## src/rtl/display_scan_mux.sv

```systemverilog
// rtl/display_scan_mux.sv - time-multiplexed 7-segment scan driver with status override and blink
module display_scan_mux #(
    parameter int DIGITS    = 4,
    parameter int SCAN_DIV  = 50000,
    parameter int BLINK_DIV = 25000000
) (
    input  logic                  clock,
    input  logic                  reset_n,
    input  logic [4*DIGITS-1:0]   entrada,
    input  logic [3:0]            estado,
    input  logic                  atualiza,
    input  logic                  apaga_zeros,
    output logic [6:0]            segmentos,
    output logic [DIGITS-1:0]     anodos,
    output logic [2:0]            digito_ativo
);

    localparam int SCAN_W  = $clog2(SCAN_DIV);
    localparam int BLINK_W = $clog2(BLINK_DIV);

    localparam logic [3:0] EST_TOTAL   = 4'b0110;
    localparam logic [3:0] EST_PARCIAL = 4'b1101;
    localparam logic [3:0] EST_FALHA   = 4'b1110;

    localparam logic [6:0] SEG_BLANK = 7'b1111111;
    localparam logic [6:0] SEG_S     = 7'b0100100;
    localparam logic [6:0] SEG_P     = 7'b0011000;
    localparam logic [6:0] SEG_F     = 7'b0111000;

    logic [4*DIGITS-1:0] shadow_dig;
    logic [3:0]          shadow_est;
    logic [SCAN_W-1:0]   scan_cnt;
    logic [BLINK_W-1:0]  blink_cnt;
    logic                phase_on;
    logic [2:0]          idx;

    logic [3:0]          cur_val;
    logic                above_zero;
    logic                blank_lz;
    logic                is_last;
    logic [6:0]          seg_next;
    logic [DIGITS-1:0]   an_next;

    function automatic logic [6:0] digit_pattern(input logic [3:0] v);
        case (v)
            4'd0:    digit_pattern = 7'b0000001;
            4'd1:    digit_pattern = 7'b1001111;
            4'd2:    digit_pattern = 7'b0010010;
            4'd3:    digit_pattern = 7'b0000110;
            4'd4:    digit_pattern = 7'b1001100;
            4'd5:    digit_pattern = 7'b0100100;
            4'd6:    digit_pattern = 7'b0100000;
            4'd7:    digit_pattern = 7'b0001111;
            4'd8:    digit_pattern = 7'b0000000;
            4'd9:    digit_pattern = 7'b0000100;
            default: digit_pattern = 7'b1111110;
        endcase
    endfunction

    always_ff @(posedge clock or negedge reset_n) begin
        if (!reset_n) begin
            shadow_dig <= '0;
            shadow_est <= 4'b0000;
        end else if (atualiza) begin
            shadow_dig <= entrada;
            shadow_est <= estado;
        end
    end

    always_ff @(posedge clock or negedge reset_n) begin
        if (!reset_n) begin
            scan_cnt <= '0;
            idx      <= 3'd0;
        end else if (scan_cnt == SCAN_W'(SCAN_DIV - 1)) begin
            scan_cnt <= '0;
            idx      <= (idx == 3'(DIGITS - 1)) ? 3'd0 : idx + 3'd1;
        end else begin
            scan_cnt <= scan_cnt + 1'b1;
        end
    end

    // Counter and phase are pinned while not in falha so every entry starts lit.
    always_ff @(posedge clock or negedge reset_n) begin
        if (!reset_n) begin
            blink_cnt <= '0;
            phase_on  <= 1'b1;
        end else if (shadow_est != EST_FALHA) begin
            blink_cnt <= '0;
            phase_on  <= 1'b1;
        end else if (blink_cnt == BLINK_W'(BLINK_DIV - 1)) begin
            blink_cnt <= '0;
            phase_on  <= ~phase_on;
        end else begin
            blink_cnt <= blink_cnt + 1'b1;
        end
    end

    always_comb begin
        cur_val    = 4'd0;
        above_zero = 1'b1;
        for (int k = 0; k < DIGITS; k++) begin
            if (3'(k) == idx)
                cur_val = shadow_dig[4*k +: 4];
            if (3'(k) > idx && shadow_dig[4*k +: 4] != 4'd0)
                above_zero = 1'b0;
        end
        blank_lz = apaga_zeros && (idx != 3'd0) && (cur_val == 4'd0) && above_zero;
        is_last  = (idx == 3'(DIGITS - 1));
    end

    always_comb begin
        seg_next = SEG_BLANK;
        case (shadow_est)
            EST_TOTAL:   seg_next = is_last ? SEG_S : SEG_BLANK;
            EST_PARCIAL: seg_next = is_last ? SEG_P : SEG_BLANK;
            EST_FALHA:   seg_next = (is_last && phase_on) ? SEG_F : SEG_BLANK;
            default:     seg_next = blank_lz ? SEG_BLANK : digit_pattern(cur_val);
        endcase
        an_next = ~(DIGITS'(1) << idx);
    end

    always_ff @(posedge clock or negedge reset_n) begin
        if (!reset_n) begin
            segmentos    <= SEG_BLANK;
            anodos       <= '1;
            digito_ativo <= 3'd0;
        end else begin
            segmentos    <= seg_next;
            anodos       <= an_next;
            digito_ativo <= idx;
        end
    end

endmodule

```

## config.mk

```make
export PLATFORM = ihp-sg13g2
export DESIGN_NAME = display_scan_mux
export DESIGN_NICKNAME = d
export VERILOG_FILES = /design/src/rtl/display_scan_mux.sv
export SDC_FILE = /design/constraint.sdc
export NUM_CORES = 1
export LEC_CHECK = 0
export BUFFER_PORTS_ARGS = -buffer_cell sg13g2_buf_2
export CORE_AREA = 17 17 126 129
export DETAILED_ROUTE_END_ITERATION = 6
export DIE_AREA = 0 0 143 146
export MAX_ROUTING_LAYER = Metal4
export PLACE_DENSITY = 0.79
export SYNTH_ARGS = -nofsm -noshare
export SYNTH_HDL_FRONTEND = slang
export SYNTH_SLANG_ARGS = --single-unit
```

## constraint.sdc

```tcl
create_clock -name clock -period 1.6 [get_ports clock]
set_clock_uncertainty 0.1 [all_clocks]
set_input_delay 0.32 -clock clock [delete_from_list [all_inputs] [get_ports clock]]
set_output_delay 0.32 -clock clock [all_outputs]
set_load 0.01 [all_outputs]
```

==> results of run 1 <==
worst min-delay path by stage:
stage,startpoint,end,slack (ns),cells past startpoint
2_1_floorplan,idx[0]$_DFFE_PN0P_,digito_ativo[0]$_DFF_PN0_,0.11,0
3_3_place_gp,scan_cnt[3]$_DFF_PN0_,scan_cnt[3]$_DFF_PN0_,0.17,1
3_5_place_dp,scan_cnt[3]$_DFF_PN0_,scan_cnt[3]$_DFF_PN0_,0.18,1
4_1_cts,estado[2],shadow_est[2]$_DFFE_PN0P_,0.04,3
5_1_grt,estado[2],shadow_est[2]$_DFFE_PN0P_,0.04,3
6_report,estado[2],shadow_est[2]$_DFFE_PN0P_,0.05,3
stage by stage:
step                total power (uW)  instances  utilization, %
global placement                3030        399            60.5
floorplan                       2930        344               -
global route                    4400        417            63.8
finish                          4250        417            63.8
detailed placement              3040        399            60.5
CTS                             4280        417            63.8
cells in the mapped netlist, drive strengths merged:
| cell type | instances |
|---|---|
| a22oi | 3 |
| inv | 26 |
| mux2 | 19 |
| xnor2 | 25 |
| and4 | 4 |
| nand3b | 2 |
| nand2b | 4 |
| xor2 | 17 |
| nor2 | 42 |
| buf | 11 |
| a221oi | 6 |
| nor3 | 10 |
| dfrbpq | 79 |
| a21o | 4 |
| and2 | 6 |
| nand3 | 16 |
| or2 | 5 |
| nand2 | 24 |
| or4 | 1 |
| and3 | 2 |
| nand4 | 9 |
| nor4 | 9 |
| nor2b | 3 |
| mux4 | 4 |
| a21oi | 6 |
| o21ai | 7 |
sequential cells by signal, indices dropped and copies added (netlist names):
signal and count:
idx 3, shadow_dig 16, shadow_est 4, anodos 4, segmentos 7, phase_on 1, blink_cnt 25, digito_ativo 3
scan_cnt 16
power by group through the flow:
stage | registers (uW) | clock network [uW] | logic [uW]
2_1_floorplan | 2790 | 0 | 137
3_3_place_gp | 2800 | 0 | 233
3_5_place_dp | 2800 | 0 | 241
4_1_cts | 2780 | 1270 | 244
5_1_grt | 2780 | 1350 | 268
6_report | 2770 | 1230 | 242
layout make-up:
class	count	area (um2)	share of cell area (%)
Sequential cell	79	3870	51.0
Timing Repair Buffer	66	557	7.34
Clock buffer	17	392	5.16
Clock inverter	1	5.44	0.0717
Multi-Input combinational cell	228	2620	34.6
Inverter	26	142	1.87
logic make-up (layout without fill, tap and decap cells):
group	Yosys count	count (layout)	synth area share, %
AOI/OAI and AO/OA	26	26	4.28
xor gates and xnor gates	42	42	9.05
buffers and inverters	37	110	3.61
DFF	79	79	57.5
muxes	23	23	7.38
and+or+nand+nor	137	137	18.2
metal layers:
metal	wire length (um)	up-vias
Metal1	-	1383
Metal2	5530	1181
Metal3	4250	52
Metal4	246	0
Metal5	0	-
critical path, stage by stage, from the launching register on:
cell             delay (ns)
sg13g2_dfrbpq_1        0.29
sg13g2_buf_1           0.18
sg13g2_mux4_1          0.21
sg13g2_nand2_1         0.15
sg13g2_xor2_1          0.18
sg13g2_o21ai_1         0.10
sg13g2_a221oi_1        0.14
==> results.ini, run 1 <==
[timing]
timing.max_slew.rel_slack_pct = 86.7
finalHoldWorstSlack_ns = 0.0535
final.setup.tns_ns = 0
achievable-frequency_ghz = 0.672
fanout_violations = 1
final_hold_viol_count = 0
rsz0062_at_grt = false
min_period_over_period_pct = 93.0
timing_worst_slew_pin_value_ns = 0.334
final_critical_delay_including_setup_and_external_delays_ns = 1.49
finalMaxSlewViolations = 0
setup_violating_endpoint_count_in_the_final_report = 0
post-route-worst-setup-slack_ns = 0.112

[floorplanning]
fp.dieArea_um2 = 20900
floorplan.initialDensity_pct = 56.6
placementRows = 29
tapcell.inserted = 0
die-height_um = 146
horiz_die_dim_um = 143
core_area_um2 = 11900
design.portCount = 38

[cells_and_area]
drive_gt1_share_pct = 14.9
syn_to_final_growth_pct = 12.7
most_frequent_standard_cell_in_the_layout_excluding_fill_and_tap_cells = sg13g2_dfrbpq_1
ant_diodes = 0
fill_cells = 576
num-nets-final = 442
final_instance_area_um2 = 7590
leading_cell_types_in_the_layout_fill_and_taps_excluded = sg13g2_dfrbpq_1, sg13g2_nor2_1, sg13g2_buf_2, sg13g2_inv_1, sg13g2_buf_1

[global_route]
grt_util_metal4_pct = 0.0430
top_usage_layer = Metal2
grt_util_metal2_pct = 17.6
gr-usage-metal3_pct = 11.0
grt.overflow.total = 0
antenna_found_initial = 0
gr-usage-all-layers_pct = 9.68
grt_start_max_net_pins = 17
global_route_wire_length_before_repair_um = 16800
grt_pass1_vias = 2782

[power]
switching_power_uw = 640
power.density_nw_per_um2 = 560
comb_power_share_pct = 5.7
peakVddDrop_mv = 5.61
static-leakage-power_uw = 0.311
switching_share_pct = 15.1
power_report.internal_total_uw = 3610
portion_of_total_power_attributed_to_sequential_cells_pct = 65.3
share_clk_of_total_power_pct = 29.0

[cts]
cts_htree_levels = 4
cts_max_path_buffers = 2
worstSkewPairLatency_ns = 0.33
tritoncts = built
post_cts_sizing = 0
holdBufCountCts = 0
ctsRootBufferMaster = sg13g2_buf_4
cts_post_setup_buffers_inserted = 0
cts.sink_count = 79
clock_transition_at_the_register_clock_pins_on_the_worst_setup_and_hold_paths_after_cts_ns = 0.03
cts_inserted_buffers = 17

[worst_setup_path]
startpoint_type = flip-flop
timing.reg2reg.setup_slack_ns = 0.11
worstSetupEndpointType = flip-flop
worstSetupEndpoint = segmentos[3]$_DFF_PN1_
reg2reg_depth = 6
critical_path.reg2reg.endpoint = segmentos[3]$_DFF_PN1_
worst_r2r_startpoint = idx[1]$_DFFE_PN0P_
crit_start = idx[1]$_DFFE_PN0P_
cp_max_fo = 6
data_required_time_of_the_critical_path_ns = 1.68
critPathArrivalTime_ns = 1.57
timing_worst_setup_path_type = flip-flop to flip-flop

[run]
number_of_max_capacitance_violations_reported = 0

[yosys]
ys_seq_elements = 79
post_synth_main_area_contributors = sg13g2_dfrbpq_1, sg13g2_xnor2_1, sg13g2_mux2_1
mappedNetlistNets = 368
netlist-cell-type-count = 32
syn_area_per_cell_um2 = 19.6
yosys.area.top_type = sg13g2_dfrbpq_1
synth-seq-area-share_pct = 57.5
yosys.area.top_type_share_pct = 57.5
mappedNetlistArea_um2 = 6740
synth_cells = 344
synth_warnings = 1

[routing]
drt_pass1_iterations = 4
postRouteWirelength_um = 10000
drtAntennaViolNets = 0
routedWlPerCell_um = 24.0
route.detailed.vias_per_inst = 6.27
dr.first_iter.drc_count = 199
detailroute.via_count = 2616
drc = 0

[min_path]
path_class_of_the_lowest_slack_min_delay_path = primary input to flip-flop

[placement]
dp_worst_setup_slack_ns = 0.156
port_buffers = 37
post-dp-hpwl_um = 7510
placed_cell_area_um2 = 7190
place.gp.congestion = 0.602

[run_status]
failed_checks = max-fanout violations
outcome = complete, but fails checks

Note: power is estimated with default switching activity, not from simulation.
==> run 2, diff against run 1 <==
Settings changed: CORE_AREA 17 17 126 129 to 17 17 183 186, DIE_AREA 0 0 143 146 to 0 0 200 203, PLACE_DENSITY 0.79 to default, PLACE_DENSITY_LB_ADDON from default to 0.25.
==> results.ini, run 2 (synthesis gave the netlist of run 1 again) <==
[cts]
holdBufCountCts = 0  ; unchanged
cts_post_setup_buffers_inserted = 0  ; unchanged
cts_inserted_buffers = 17  ; unchanged
tritoncts = built
cts_htree_levels = 4  ; unchanged
cts_max_path_buffers = 2  ; unchanged
worstSkewPairLatency_ns = 0.30  ; -0.03 ns
cts.sink_count = 79  ; unchanged
post_cts_sizing = 0  ; unchanged
clock_transition_at_the_register_clock_pins_on_the_worst_setup_and_hold_paths_after_cts_ns = 0.03  ; about the same
ctsRootBufferMaster = sg13g2_buf_8

[floorplanning]
core_area_um2 = 27500  ; +130%
design.portCount = 38  ; unchanged
placementRows = 44  ; +52%
tapcell.inserted = 0  ; unchanged
floorplan.initialDensity_pct = 24.5  ; -32 points
horiz_die_dim_um = 200  ; +40%
die-height_um = 203  ; +39%
fp.dieArea_um2 = 40600  ; +94%

[timing]
finalMaxSlewViolations = 0  ; unchanged
fanout_violations = 1  ; unchanged
final.setup.tns_ns = 0  ; unchanged
rsz0062_at_grt = false
final_critical_delay_including_setup_and_external_delays_ns = 1.44  ; -0.0437 ns
timing_worst_slew_pin_value_ns = 0.267  ; -0.0675 ns
min_period_over_period_pct = 90.2  ; -2.7 points
final_hold_viol_count = 0  ; unchanged
setup_violating_endpoint_count_in_the_final_report = 0  ; unchanged
timing.max_slew.rel_slack_pct = 89.4  ; +2.7 points
achievable-frequency_ghz = 0.693  ; +3.0%

[routing]
drc = 0  ; unchanged
route.detailed.vias_per_inst = 5.98  ; -4.7%
dr.first_iter.drc_count = 104  ; -48%
metal3WireLength_um = 4820  ; +14%
drt_pass1_iterations = 5  ; +1
metal4_length_um = 39  ; -84%
routedWlPerCell_um = 26.2  ; +9.0%
postRouteWirelength_um = 10900  ; +8.5%
metal2Wirelength_um = 6010  ; +8.7%
detailroute.via_count = 2480  ; -5.2%
drtAntennaViolNets = 0  ; unchanged

[placement]
place.gp.congestion = 0.634  ; +5.3%
post-dp-hpwl_um = 8220  ; +9.5%
port_buffers = 37  ; unchanged
placedCellCount = 397  ; -0.50%

[min_path]
path_class_of_the_lowest_slack_min_delay_path = primary input to flip-flop
hold_path_startpoint = estado[3]
worstHoldEndpoint = shadow_est[3]$_DFFE_PN0P_
whs_path_depth = 3  ; unchanged

[global_route]
grt_start_max_net_pins = 17  ; unchanged
antenna_found_initial = 0  ; unchanged
top_usage_layer = Metal2
global_route_wire_length_before_repair_um = 18100  ; +7.8%
grt_util_metal2_pct = 9.57  ; -8.1 points
grt_util_metal4_pct = 0  ; -0.043 points
gr-usage-all-layers_pct = 5.39  ; -4.3 points
gr-usage-metal3_pct = 6.37  ; -4.7 points
grt_pass1_vias = 2844  ; +2.2%
grt.overflow.total = 0  ; unchanged

[cells_and_area]
most_frequent_standard_cell_in_the_layout_excluding_fill_and_tap_cells = sg13g2_dfrbpq_1
top_register = blink_cnt
ant_diodes = 0  ; unchanged
drive_gt1_share_pct = 15.4  ; +0.55 points
num-nets-final = 440  ; -0.45%
syn_to_final_growth_pct = 17.8
fin_cells = 415  ; -0.48%
utilization_pct = 28.8  ; -35 points
largest_register_ffs = 25  ; unchanged
top_regs = blink_cnt (25), scan_cnt (16), shadow_dig (16)
leading_cell_types_in_the_layout_fill_and_taps_excluded = sg13g2_dfrbpq_1, sg13g2_nor2_1, sg13g2_buf_2, sg13g2_inv_1, sg13g2_xnor2_1

[power]
static-leakage-power_uw = 1.27  ; +310%
power.density_nw_per_um2 = 648  ; +16%
report.power.total_uw = 5140  ; +21%
peakVddDrop_mv = 4.01  ; -29%

[worst_setup_path]
critPathArrivalTime_ns = 1.49  ; -0.08 ns
worst_r2r_startpoint = idx[1]$_DFFE_PN0P_
timing_worst_setup_path_type = flip-flop to flip-flop
cp_max_fo = 8  ; +2
startpoint_type = flip-flop
timing.reg2reg.setup_slack_ns = 0.16  ; +0.04 ns
reg2reg_depth = 5  ; -1
data_required_time_of_the_critical_path_ns = 1.65  ; -0.03 ns
worstSetupEndpointType = flip-flop
critical_path.reg2reg.endpoint = segmentos[1]$_DFF_PN1_

[run]
number_of_max_capacitance_violations_reported = 0  ; unchanged

[run_status]
outcome = complete, but fails checks
failed_checks = max-fanout violations

[run 2: cell type report]
class | instances | area (um2)
fillers | 1817 | 19600
multi-input cells | 228 | 2620
repair buffers | 64 | 546
clock buffers | 17 | 749
inverters | 26 | 142
clock inverters | 1 | 5.44
flip-flops and latches | 79 | 3870
[run 2: power by group]
| part | internal, uW | switching [uW] | total, uW |
|---|---|---|---|
| Sequential | 2740 | 32.2 | 2780 |
| Clock | 1500 | 632 | 2130 |
| Combinational | 115 | 124 | 239 |
[run 2: through the flow]
| step | setup slack, ns | cell area [um2] | hold WS, ns |
|---|---|---|---|
| floorplan | 0.299 | 6740 | 0.113 |
| global placement | 0.161 | 7180 | 0.164 |
| detailed placement | 0.153 | 7180 | 0.164 |
| CTS | 0.160 | 7930 | 0.0627 |
| global route | 0.0339 | 7930 | 0.0715 |
| finish | 0.156 | 7930 | 0.0914 |
[run 2: metal layers]
metal	vias up	part of all wire (%)
Metal5	-	0
Metal4	0	0.36
Metal3	9	44
Metal2	1090	55
Metal1	1381	-
[run 2: worst max path at each step]
stage                                     start                endpoint  cells after the start
final                        idx[1]$_DFFE_PN0P_  segmentos[1]$_DFF_PN1_                      5
after global placement       idx[1]$_DFFE_PN0P_  segmentos[4]$_DFF_PN1_                      5
after global routing         idx[1]$_DFFE_PN0P_  segmentos[6]$_DFF_PN1_                      5
after floorplan           scan_cnt[1]$_DFF_PN0_  scan_cnt[13]$_DFF_PN0_                      6
after CTS                    idx[1]$_DFFE_PN0P_  segmentos[5]$_DFF_PN1_                      5
after detailed placement     idx[1]$_DFFE_PN0P_  segmentos[1]$_DFF_PN1_                      5
[run 2: critical path, cell delays in order, from the launching register on]
cell             delay (ns)
sg13g2_dfrbpq_1        0.32
sg13g2_buf_1           0.21
sg13g2_nand3_1         0.24
sg13g2_a22oi_1         0.14
sg13g2_o21ai_1         0.13
sg13g2_a221oi_1        0.17
==> run 3, diff against run 2 <==
Settings changed: CORE_AREA 17 17 183 186 to 17 17 168 171, DIE_AREA 0 0 200 203 to 0 0 185 188.
==> results.ini, run 3 (synthesis gave the netlist of run 1 again) <==
[run_status]
outcome = complete, but fails checks
failed_checks = max-fanout violations

[cells_and_area]
ant_diodes = 0  ; unchanged
num-nets-final = 447  ; +1.6%
top_regs = blink_cnt (25), scan_cnt (16), shadow_dig (16)
most_frequent_standard_cell_in_the_layout_excluding_fill_and_tap_cells = sg13g2_dfrbpq_1
drive_gt1_share_pct = 14.7  ; -0.73 points
leading_cell_types_in_the_layout_fill_and_taps_excluded = sg13g2_dfrbpq_1, sg13g2_nor2_1, sg13g2_buf_2, sg13g2_buf_1, sg13g2_inv_1
largest_register_ffs = 25  ; unchanged
syn_to_final_growth_pct = 18.4
final_instance_area_um2 = 7980  ; +0.53%
top_register = blink_cnt

[global_route]
antenna_found_initial = 0  ; unchanged
grt_pass1_vias = 2692  ; -5.3%
grt_start_max_net_pins = 17  ; unchanged
gr-usage-all-layers_pct = 5.99  ; +0.59 points
global_route_wire_length_before_repair_um = 17100  ; -5.9%
grt.overflow.total = 0  ; unchanged

[routing]
drtAntennaViolNets = 0  ; unchanged
postRouteWirelength_um = 10600  ; -2.0%
drt_pass1_iterations = 4  ; -1
routedWlPerCell_um = 25.2  ; -3.6%
detailroute.via_count = 2493  ; +0.52%
route.detailed.vias_per_inst = 5.91  ; -1.1%
drc = 0  ; unchanged
dr.first_iter.drc_count = 77  ; -26%

[timing]
final_hold_viol_count = 0  ; unchanged
setup_violating_endpoint_count_in_the_final_report = 0  ; unchanged
rsz0062_at_grt = false
timing_worst_slew_pin_value_ns = 0.291  ; +0.0239 ns
final.setup.tns_ns = 0  ; unchanged
post-route-worst-setup-slack_ns = 0.156  ; +0.000265 ns
fanout_violations = 1  ; unchanged
min_period_over_period_pct = 90.2  ; about the same
timing.max_slew.rel_slack_pct = 88.4  ; -0.95 points
final_critical_delay_including_setup_and_external_delays_ns = 1.44  ; -0.000265 ns
achievable-frequency_ghz = 0.693  ; about the same
finalMaxSlewViolations = 0  ; unchanged

[floorplanning]
tapcell.inserted = 0  ; unchanged
horiz_die_dim_um = 185  ; -7.5%
floorplan.initialDensity_pct = 29.6  ; +5.1 points
placementRows = 40  ; -9.1%
die-height_um = 188  ; -7.4%
design.portCount = 38  ; unchanged
core_area_um2 = 22800  ; -17%
fp.dieArea_um2 = 34800  ; -14%

[cts]
cts_post_setup_buffers_inserted = 0  ; unchanged
cts_max_path_buffers = 2  ; unchanged
cts_htree_levels = 4  ; unchanged
cts_inserted_buffers = 17  ; unchanged
ctsRootBufferMaster = sg13g2_buf_8
holdBufCountCts = 0  ; unchanged
post_cts_sizing = 0  ; unchanged
tritoncts = built
worstSkewPairLatency_ns = 0.30  ; about the same
clock_transition_at_the_register_clock_pins_on_the_worst_setup_and_hold_paths_after_cts_ns = 0.03  ; about the same
cts.sink_count = 79  ; unchanged

[min_path]
hold_path_startpoint = estado[2]
whs_path_depth = 3  ; unchanged
worstHoldEndpoint = shadow_est[2]$_DFFE_PN0P_
path_class_of_the_lowest_slack_min_delay_path = primary input to flip-flop

[worst_setup_path]
critical_path.reg2reg.endpoint = segmentos[5]$_DFF_PN1_
startpoint_type = flip-flop
cp_max_fo = 6  ; -2
critPathArrivalTime_ns = 1.49  ; about the same
timing_worst_setup_path_type = flip-flop to flip-flop
reg2reg_depth = 5  ; unchanged
worstSetupEndpointType = flip-flop
data_required_time_of_the_critical_path_ns = 1.65  ; about the same
timing.reg2reg.setup_slack_ns = 0.16  ; about the same
worst_r2r_startpoint = idx[1]$_DFFE_PN0P_

[power]
portion_of_total_power_attributed_to_sequential_cells_pct = 54.1  ; about the same
report.power.total_uw = 5140  ; -0.10%
peakVddDrop_mv = 8.08  ; +100%
share_clk_of_total_power_pct = 41.2  ; -0.2 points
power_report.internal_total_uw = 4360  ; about the same
static-leakage-power_uw = 0.971  ; -23%
comb_power_share_pct = 4.7  ; about the same
switching_power_uw = 781  ; -0.88%
power.density_nw_per_um2 = 644  ; -0.63%
switching_share_pct = 15.2  ; -0.12 points

[placement]
dp_worst_setup_slack_ns = 0.152  ; -0.000623 ns
place.gp.congestion = 0.649  ; +2.4%
post-dp-hpwl_um = 8190  ; -0.29%
placed_cell_area_um2 = 7220  ; +0.58%
port_buffers = 37  ; unchanged

[run]
number_of_max_capacitance_violations_reported = 0  ; unchanged

-- run 3: metrics by stage --
step           cells  hold WS [ns]  util [%]
2_1_floorplan    344         0.113         -
3_5_place_dp     404         0.176      31.7
6_report         422        0.0898      35.0
5_1_grt          422        0.0744      35.0
3_3_place_gp     404         0.168      31.7
4_1_cts          422        0.0701      35.0
-- run 3: power groups by stage --
stage	clock network [uW]	logic [uW]	registers (uW)
after floorplan	0	137	2790
after CTS	2160	247	2780
after detailed placement	0	246	2800
after global placement	0	241	2800
after global routing	2240	267	2790
final	2120	242	2780
-- run 3: critical path, stage by stage (launching register included) --
cell	delay, ns
sg13g2_dfrbpq_1	0.30
sg13g2_mux4_1	0.33
sg13g2_or2_1	0.12
sg13g2_a221oi_1	0.15
sg13g2_a21o_1	0.21
sg13g2_a221oi_1	0.07
-- run 3: worst max-delay path by stage --
stage                           from                      to  slack [ns]  cells past startpoint
2_1_floorplan  scan_cnt[1]$_DFF_PN0_  scan_cnt[13]$_DFF_PN0_        0.30                      6
3_3_place_gp      idx[1]$_DFFE_PN0P_  segmentos[6]$_DFF_PN1_        0.20                      5
3_5_place_dp      idx[1]$_DFFE_PN0P_  segmentos[5]$_DFF_PN1_        0.15                      5
4_1_cts           idx[1]$_DFFE_PN0P_  segmentos[5]$_DFF_PN1_        0.14                      5
5_1_grt           idx[1]$_DFFE_PN0P_  segmentos[5]$_DFF_PN1_        0.05                      5
6_report          idx[1]$_DFFE_PN0P_  segmentos[5]$_DFF_PN1_        0.16                      5
-- run 3: cell type report --
class	count	area [um2]
clock buffer	17	749
clock inverter	1	5.44
inverter	26	142
timing repair buffer	71	588
multi-input combinational	228	2620
sequential	79	3870
fill	1443	14800
-- run 3: layer usage --
layer	GRT usage (%)	vias up	wire (um)
Metal2	10.2	1071	5560
Metal1	-	1396	-
Metal4	0	0	87
Metal3	7.43	26	5000
Metal5	-	-	0
